--- src/rtl/spi_pkg.sv ---
// rtl/spi_pkg.sv - shared SPI link types and defaults
package spi_pkg;

  // Frame state of the responder
  typedef enum logic [1:0] {
    IDLE    = 2'd0,
    SHIFT   = 2'd1,
    WAIT_SS = 2'd2
  } state_t;

  // Frame length shared with the SPI master
  localparam int          FRAME_BITS_DEFAULT = 32;
  // Word returned to the master when nothing fresh was staged
  localparam logic [31:0] FILL_WORD_DEFAULT  = 32'hFFFF_FFFF;
  // Width of the received-bit counter (covers up to 32 bits)
  localparam int          CNT_W              = 6;

endpackage

--- src/rtl/spi_sync_edge.sv ---
// rtl/spi_sync_edge.sv - multi-stage synchroniser with rise/fall strobes
module spi_sync_edge #(
  parameter int   SYNC_STAGES = 2,
  parameter logic RESET_VALUE = 1'b0
) (
  input  logic clock,
  input  logic reset,
  input  logic raw,
  output logic rise,
  output logic fall
);

  logic [SYNC_STAGES-1:0] chain;
  logic                   hist;

  // Shift the raw pin through the chain; hist holds the previous synchronised level
  always_ff @(posedge clock) begin
    if (reset) begin
      chain <= {SYNC_STAGES{RESET_VALUE}};
      hist  <= RESET_VALUE;
    end else begin
      chain[0] <= raw;
      for (int i = 1; i < SYNC_STAGES; i++) begin
        chain[i] <= chain[i-1];
      end
      hist <= chain[SYNC_STAGES-1];
    end
  end

  assign rise = chain[SYNC_STAGES-1] & ~hist;
  assign fall = ~chain[SYNC_STAGES-1] & hist;

endmodule

--- src/rtl/spi_slave.sv ---
// rtl/spi_slave.sv - SPI responder top; SPI_SLAVE_FRAME_ERR_EN adds frame_err and err_cnt
module spi_slave
  import spi_pkg::*;
#(
  parameter int          FRAME_BITS  = FRAME_BITS_DEFAULT,
  parameter logic [31:0] FILL_WORD   = FILL_WORD_DEFAULT,
  parameter int          SYNC_STAGES = 2
) (
  input  logic        clock,
  input  logic        reset,
  input  logic [31:0] data_transmit,
  input  logic        tx_load,
  input  logic        mlb,
  output logic [31:0] data_received,
  output logic        done,
  output logic        busy,
  output logic        underrun,
`ifdef SPI_SLAVE_FRAME_ERR_EN
  output logic        frame_err,
  output logic [7:0]  err_cnt,
`endif
  input  logic        sclk,
  input  logic        ss,
  input  logic        din,
  output logic        dout
);

  logic sclk_rise, sclk_fall, ss_fall, ss_rise;
  logic [SYNC_STAGES-1:0] din_chain;
  logic din_s;

  state_t                state;
  logic [FRAME_BITS-1:0] tx_sr, rx_sr;
  logic [CNT_W-1:0]      bit_cnt;
  logic                  mlb_q;
  logic [31:0]           shadow, tx_word, rx_ext;
  logic                  fresh, frame_start;

  spi_sync_edge #(.SYNC_STAGES(SYNC_STAGES), .RESET_VALUE(1'b0)) u_sclk_sync (
    .clock(clock), .reset(reset), .raw(sclk), .rise(sclk_rise), .fall(sclk_fall)
  );

  // ss chain resets low so a reset taken while ss is held low cannot fabricate a falling edge
  spi_sync_edge #(.SYNC_STAGES(SYNC_STAGES), .RESET_VALUE(1'b0)) u_ss_sync (
    .clock(clock), .reset(reset), .raw(ss), .rise(ss_rise), .fall(ss_fall)
  );

  // din travels through the same depth as sclk so a sampled bit lines up with its rise strobe
  always_ff @(posedge clock) begin
    if (reset) begin
      din_chain <= '1;
    end else begin
      din_chain[0] <= din;
      for (int i = 1; i < SYNC_STAGES; i++) begin
        din_chain[i] <= din_chain[i-1];
      end
    end
  end

  assign din_s       = din_chain[SYNC_STAGES-1];
  assign tx_word     = fresh ? shadow : FILL_WORD;
  assign frame_start = (state == IDLE) && ss_fall;

  // Zero-extend the received frame into the 32-bit output word
  always_comb begin
    rx_ext = '0;
    rx_ext[FRAME_BITS-1:0] = rx_sr;
  end

  // Frame FSM, shift registers, shadow staging and status outputs
  always_ff @(posedge clock) begin
    if (reset) begin
      state         <= IDLE;
      tx_sr         <= '1;
      rx_sr         <= '1;
      bit_cnt       <= '0;
      mlb_q         <= 1'b1;
      data_received <= '0;
      done          <= 1'b0;
      busy          <= 1'b0;
      underrun      <= 1'b0;
      dout          <= 1'b1;
      shadow        <= FILL_WORD;
      fresh         <= 1'b0;
`ifdef SPI_SLAVE_FRAME_ERR_EN
      frame_err     <= 1'b0;
      err_cnt       <= '0;
`endif
    end else begin
      done <= 1'b0;
`ifdef SPI_SLAVE_FRAME_ERR_EN
      frame_err <= 1'b0;
`endif
      case (state)
        IDLE: begin
          dout <= 1'b1;
          if (ss_fall) begin
            tx_sr   <= tx_word[FRAME_BITS-1:0];
            rx_sr   <= '1;
            bit_cnt <= '0;
            mlb_q   <= mlb;
            busy    <= 1'b1;
            dout    <= mlb ? tx_word[FRAME_BITS-1] : tx_word[0];
            fresh   <= 1'b0;
            if (!fresh) underrun <= 1'b1;
            state   <= SHIFT;
          end
        end
        SHIFT: begin
          if (bit_cnt == CNT_W'(FRAME_BITS)) begin
            data_received <= rx_ext;
            done          <= 1'b1;
            dout          <= 1'b1;
            busy          <= ~ss_rise;
            state         <= ss_rise ? IDLE : WAIT_SS;
          end else if (ss_rise) begin
            busy  <= 1'b0;
            dout  <= 1'b1;
            state <= IDLE;
`ifdef SPI_SLAVE_FRAME_ERR_EN
            frame_err <= 1'b1;
            if (err_cnt != 8'hFF) err_cnt <= err_cnt + 8'd1;
`endif
          end else begin
            if (sclk_rise) begin
              rx_sr   <= mlb_q ? {rx_sr[FRAME_BITS-2:0], din_s} : {din_s, rx_sr[FRAME_BITS-1:1]};
              bit_cnt <= bit_cnt + 1'b1;
            end
            if (sclk_fall) begin
              tx_sr <= mlb_q ? {tx_sr[FRAME_BITS-2:0], 1'b1} : {1'b1, tx_sr[FRAME_BITS-1:1]};
              dout  <= mlb_q ? tx_sr[FRAME_BITS-2] : tx_sr[1];
            end
          end
        end
        WAIT_SS: begin
          dout <= 1'b1;
          if (ss_rise) begin
            busy  <= 1'b0;
            state <= IDLE;
          end
        end
        default: state <= IDLE;
      endcase
      // A load coinciding with frame start is kept for the next frame
      if (tx_load) begin
        shadow <= data_transmit;
        fresh  <= 1'b1;
        if (!(frame_start && !fresh)) underrun <= 1'b0;
      end
    end
  end

endmodule
--- config.mk ---
export PLATFORM = asap7
export DESIGN_NAME = spi_slave
export DESIGN_NICKNAME = d
export VERILOG_FILES = /design/src/rtl/spi_pkg.sv /design/src/rtl/spi_sync_edge.sv /design/src/rtl/spi_slave.sv
export SDC_FILE = /design/constraint.sdc
export NUM_CORES = 1
export LEC_CHECK = 0
export BUFFER_PORTS_ARGS = -buffer_cell BUFx2_ASAP7_75t_R
export CORE_MARGIN = 1
export CORE_UTILIZATION = 34
export CORNER = TC
export DETAILED_ROUTE_END_ITERATION = 6
export SLEW_MARGIN = 10
export SYNTH_ARGS = -nofsm -noshare
export SYNTH_HDL_FRONTEND = slang
export SYNTH_HIERARCHICAL = 1
export SYNTH_MINIMUM_KEEP_SIZE = 0
export SYNTH_SLANG_ARGS = --single-unit
--- constraint.sdc ---
# times in ps, capacitances in fF
create_clock -name clock -period 495 [get_ports clock]
set_clock_uncertainty 10 [all_clocks]
set_input_delay 99 -clock clock [delete_from_list [all_inputs] [get_ports clock]]
set_output_delay 99 -clock clock [all_outputs]
set_load 0.5 [all_outputs]
==> flow_metrics.tcl, run 1 <==
set metrics [dict create \
    portBuffers 74 \
    synthXorXnorAreaFrac 0 \
    post-route-drc-count 0 \
    drt_iter0_markers 232 \
    cts.repair.resized 0 \
    power_uw 781.6 \
    io_pins 75 \
    fin_setup_tns_ps 0 \
    grt_pass1_vias 7082 \
    hpwl_um 1224 \
    synth-simple-area-share 0.2934 \
    drt_first_pass_iters 3 \
    syn_avg_cell_area_sq_um 0.1192 \
    clk_pin_slew_ps 16 \
    worst_slew_pin_slew_ps 198.2 \
    grt_max_degree 102 \
    finalMaxSlewViolations 0 \
    comb_power_share 0.074 \
    ir_drop_uv 2031 \
    clk_path_buf_depth 2 \
    grt_pass1_wl_um 3198 \
    ys_seq_elements 150 \
    num_vias 7293 \
    slew_headroom 0.3806 \
    worstPathMaxFanout 64 \
    period_needed_ps 358.2 \
    leakagePower_nw 119.9 \
    viasPerCell 6.624 \
    pwr-share-clk 0.443 \
    seqCellArea_sq_um 43.77 \
    syn_area_sq_um 111.1 \
    multi_input_area_sq_um 57.63 \
    finalSetupViolCount 0 \
    sw_frac_of_total 0.2261 \
    cp.required_ps 561 \
    rsz0062_at_grt "no" \
    area_growth_pct 9.346 \
    fin_crit_sh 0.7237 \
    cts_tree "done" \
    overflow 0 \
    clkSinkCount 150 \
    switchingPower_uw 176.7 \
    status "completed" \
    critPathCaptureType "flop" \
    fin_util 0.3779 \
    num_antenna_cells 0 \
    hold_path_class "input port to flop" \
    row_count 66 \
    synth_flop_cell "DFFHQNx1" \
    die_y_um 20.07 \
    cts_hold_buf 0 \
    fillers 1615 \
    cts_buffers 17 \
    max_freq_ghz 2.791 \
    postCtsSetupBuffers 0 \
    drive_above_1_share 0.3117 \
    grt_usage 0.05907 \
    yosysSeqAreaShare 0.3938 \
    yosys.area_share.adder 0 \
    async_flop_share 0 \
    critPathLaunchType "flop" \
    ys_types 28 \
    maxCapViolCount 0 \
    synth_compound_area_frac 0.2254 \
    dieArea_sq_um 403.0 \
    wl_per_cell_um 1.730 \
    globalplace.congestion 0.5190 \
    cts_htree_levels 4 \
    finish.instance_area_sq_um 121.5 \
    hold_viol_final 0 \
    coreArea_sq_um 321.4 \
    cellInternalPower_uw 604.8 \
    nets 998 \
    wl_um 1905 \
    ant_nets 0 \
    path_class "flop to flop" \
    synth_comb_area_leader "simple AND/OR/NAND/NOR gates" \
    synth_warnings 34 \
    start_util 0.3456 \
    p_seq_frac 0.483 \
    syn_inst 932 \
    powerDensity_mw_per_mm2 6436 \
    cp.arrival_ps 424 \
    die_width_um 20.07 \
    placed_cell_area_sq_um 116.1 \
    root_buffer "BUFx4" \
    synth_nets 971 \
    worstSkewPairLatency_ps 84 \
]
[cells by family (layout without fill, tap and decap cells)]
kind of cell | after synthesis | in the layout
AND/OR/NAND/NOR | 367 | 367
buffers and inverters | 166 | 203
flip-flops | 150 | 150
AO/OA/AOI/OAI | 249 | 249
[final cells by class]
type	instances	area share
Inverter	87	0.03193
Timing Repair Buffer	87	0.05774
Multi-Input combinational cell	616	0.4746
Clock buffer	24	0.04046
Tap cell	132	0.03169
Sequential cell	150	0.3604
Clock inverter	5	0.003241
[Yosys cell counts, types with 2 or more instances]
cell	number	area, sq um
OA211x2	66	7.698
AND4x1	2	0.2041
AO32x1	2	0.2333
OR5x1	2	0.2333
OR4x1	2	0.2041
DFFHQNx1	150	43.74
AND3x1	6	0.5249
AND2x4	4	0.5832
NAND2x1	165	14.43
AOI211x1	2	0.3499
AND2x2	34	2.974
OR2x2	36	3.149
OR3x1	71	6.211
NOR2x1	43	3.762
AO21x1	133	11.63
INVx1	83	3.630
BUFx2	73	5.322
OAI21x1	5	0.5832
BUFx3	6	0.5249
OA21x2	36	3.674
INVx2	4	0.2333
[sequential cells by signal, indices dropped and copies added, names as in the netlist, 2 cells and up]
register / cells
u_sclk_sync/chain: 2
shadow: 32
bit_cnt: 6
rx_ext: 32
data_received: 32
din_chain: 2
u_ss_sync/chain: 2
tx_sr: 32
state: 2
[worst paths after layout]
path | start | to | slack (ps) | cells after the start
max reg2reg | bit_cnt[1] | tx_sr[27] | 137 | 6
min reg2reg | u_sclk_sync/chain[0] | u_sclk_sync/chain[1] | 36 | 1
min | sclk | u_sclk_sync/chain[0] | 24 | 2
max | bit_cnt[1] | tx_sr[27] | 137 | 6
[stage by stage]
stage / cells / hold slack [ps] / setup slack, ps
after floorplan: 932 / 35.68 / 191.0
final: 1101 / 24.05 / 136.8
after CTS: 1101 / 20.42 / 141.5
after global routing: 1101 / 17.19 / 127.6
after global placement: 1072 / 39.67 / 122.6
after detailed placement: 1072 / 39.58 / 126.0
[cell usage in the layout, fill, tap and decap left out, types with 2 or more instances in the layout]
cell | netlist | routed
AND2x2 | 34 | 34
AND2x4 | 4 | 4
AND3x1 | 6 | 6
AND4x1 | 2 | 2
AO21x1 | 133 | 132
AO32x1 | 2 | 2
AOI211x1 | 2 | 2
BUFx10 | 0 | 18
BUFx2 | 73 | 75
BUFx24 | 0 | 2
BUFx3 | 6 | 6
BUFx6f | 0 | 8
DFFHQNx1 | 150 | 149
INVx1 | 83 | 82
INVx2 | 4 | 5
INVx3 | 0 | 4
NAND2x1 | 165 | 165
NOR2x1 | 43 | 43
OA211x2 | 66 | 66
OA21x2 | 36 | 36
OAI21x1 | 5 | 5
OR2x2 | 36 | 36
OR3x1 | 71 | 71
OR4x1 | 2 | 2
OR5x1 | 2 | 2
[layer usage]
| layer | share of wire | GRT usage | routed length [um] |
|---|---|---|---|
| M5 | 0.028 | 0.01776 | 54 |
| M3 | 0.48 | 0.1174 | 912 |
| M2 | 0.43 | 0.1353 | 828 |
| M4 | 0.057 | 0.01731 | 109 |
| M6 | 0 | 0 | 0 |
| M7 | 0 | 0 | 0 |
[worst max-delay path: stages (launching register included)]
cell and delay, ps:
DFFHQNx1 69, AND4x1 43, AND3x1 55, OAI21x1 19, BUFx6f 39, OA211x2 66, OR3x1 30
[power groups by stage]
| stage | sequential [mW] | clock [mW] | combinational (mW) |
|---|---|---|---|
| finish | 0.377 | 0.346 | 0.0578 |
| global placement | 0.389 | 0 | 0.0581 |
| floorplan | 0.387 | 0 | 0.0514 |
| detailed placement | 0.389 | 0 | 0.0583 |
| CTS | 0.378 | 0.351 | 0.0584 |
| global route | 0.377 | 0.362 | 0.0615 |
Note: power is estimated with default switching activity, not from simulation.
==> run 2: changes to the inputs <==
==> constraint.sdc (replaced) <==
# times in ps, capacitances in fF
create_clock -name clock -period 350 [get_ports clock]
set_clock_uncertainty 10 [all_clocks]
set_input_delay 70 -clock clock [delete_from_list [all_inputs] [get_ports clock]]
set_output_delay 70 -clock clock [all_outputs]
set_load 0.5 [all_outputs]
==> flow_metrics.tcl, run 2 (same netlist as run 1, synthesis figures left out) <==
set metrics [dict create \
    status "completed" \
    worst_slack_ps 22.90 \
    pwr-share-clk 0.468 \
    leakagePower_nw 122.1 \
    wl_um 1950 \
    portBuffers 74 \
    whs_ps 10.60 \
    die_width_um 20.07 \
    fin_setup_tns_ps 0 \
    powerDensity_mw_per_mm2 9429 \
    p_seq_frac 0.460 \
    maxCapViolCount 0 \
    num_vias 7405 \
    start_util 0.3456 \
    cts_tree "done" \
    seqCellArea_sq_um 43.77 \
    sw_frac_of_total 0.2275 \
    dp.cells 1077 \
    ir_drop_uv 5857 \
    ant_nets 0 \
    comb_power_share 0.072 \
    drt_first_pass_iters 4 \
    overflow 0 \
    worstPathMaxFanout 64 \
    area_growth_pct 10.66 \
    multi_input_area_sq_um 57.63 \
    hpwl_um 1252 \
    path_class "flop to flop" \
    io_pins 75 \
    cp.arrival_ps 394 \
    layout_commonest_cell "NAND2x1" \
    period_needed_ps 327.1 \
    die_y_um 20.07 \
    fin_util 0.3824 \
    globalplace.congestion 0.5364 \
    grt_max_degree 96 \
    clk_path_buf_depth 2 \
    placed_cell_area_sq_um 116.6 \
    switchingPower_uw 263.7 \
    drive_above_1_share 0.3194 \
    nets 1006 \
    post-route-drc-count 0 \
    critPathLaunchType "flop" \
    finalMaxSlewViolations 0 \
    stdcell_count 1112 \
    finish.instance_area_sq_um 122.9 \
    hold_viol_final 0 \
    grt_pass1_vias 6902 \
    viasPerCell 6.659 \
    power_mw 1.159 \
    coreArea_sq_um 321.4 \
    cts_htree_levels 4 \
    rsz0062_at_grt "no" \
    clk_pin_slew_ps 16 \
    fin_crit_sh 0.9346 \
    worstSkewPairLatency_ps 85 \
    cts_buffers 17 \
    grt_pass1_wl_um 3212 \
    max_freq_ghz 3.057 \
    critPathCaptureType "flop" \
    root_buffer "BUFx4" \
    hold_path_class "input port to flop" \
    num_antenna_cells 0 \
    postCtsSetupBuffers 0 \
    fillers 1594 \
    row_count 66 \
    slew_headroom 0.5369 \
    mostFrequentLayoutCells "165 x NAND2x1, 149 x DFFHQNx1, 132 x AO21x1, 82 x INVx1, 79 x BUFx2" \
    wl_per_cell_um 1.754 \
    clkSinkCount 150 \
    drt_iter0_markers 193 \
    dieArea_sq_um 403.0 \
    cellInternalPower_uw 895.1 \
    grt_usage 0.05998 \
    place_worst_setup_slack_ps 31.63 \
    worst_slew_pin_slew_ps 148.2 \
    cp.required_ps 417 \
    finalSetupViolCount 0 \
]
## run 2: changes by cell type in the layout (fill, tap and decap cells not counted), moves of 2 or more
cell    delta
BUFx10     +2
BUFx2      +4
BUFx3      +6
BUFx6f     -3
INVx3      -3
INVx6      +2
## run 2: worst paths after layout
path	startpoint	end	slack, ps	cells after the start
worst max-delay path	state[0]	tx_sr[17]	23	6
worst min-delay path	sclk	u_sclk_sync/chain[0]	11	3
worst max register to register	state[0]	tx_sr[17]	23	6
worst min register to register	u_ss_sync/chain[0]	u_ss_sync/chain[1]	37	1
## run 2: area by class of cell
| type | count | area share |
|---|---|---|
| Clock buffer | 27 | 0.04508 |
| Clock inverter | 5 | 0.004152 |
| Inverter | 87 | 0.03155 |
| Multi-Input combinational cell | 616 | 0.4689 |
| Sequential cell | 150 | 0.3561 |
| Tap cell | 132 | 0.03132 |
| Timing Repair Buffer | 95 | 0.06287 |
## run 2: worst max-delay path, cell delays in order, from the launching register on
cell      delay [ps]
DFFHQNx1          80
AND2x2            46
NAND2x2           23
OAI21x1           20
BUFx10            39
OA211x2           57
OR3x1             30
## run 2: what timing repair did
action                                  4_1_cts  5_1_grt
endpoints found under the setup margin        0        0
gates resized for setup                       0        0
endpoints found under the hold margin         3        0
hold buffers                                  3        0
## run 2: metal layers
layer | global-route usage | part of all wire | vias to the layer above | wire, um
M1 | - | - | 3128 | -
M2 | 0.1451 | 0.45 | 3967 | 881
M3 | 0.1123 | 0.46 | 252 | 904
M4 | 0.01722 | 0.054 | 58 | 106
M5 | 0.01896 | 0.029 | 0 | 57
M6 | 0 | 0 | 0 | 0
M7 | 0 | 0 | - | 0
## run 2: power groups by stage
stage	clock (mW)	combinational [mW]	sequential, mW
floorplan	0	0.0727	0.547
global placement	0	0.0837	0.549
detailed placement	0	0.0841	0.549
CTS	0.550	0.0848	0.533
global route	0.565	0.0892	0.532
finish	0.542	0.0839	0.533
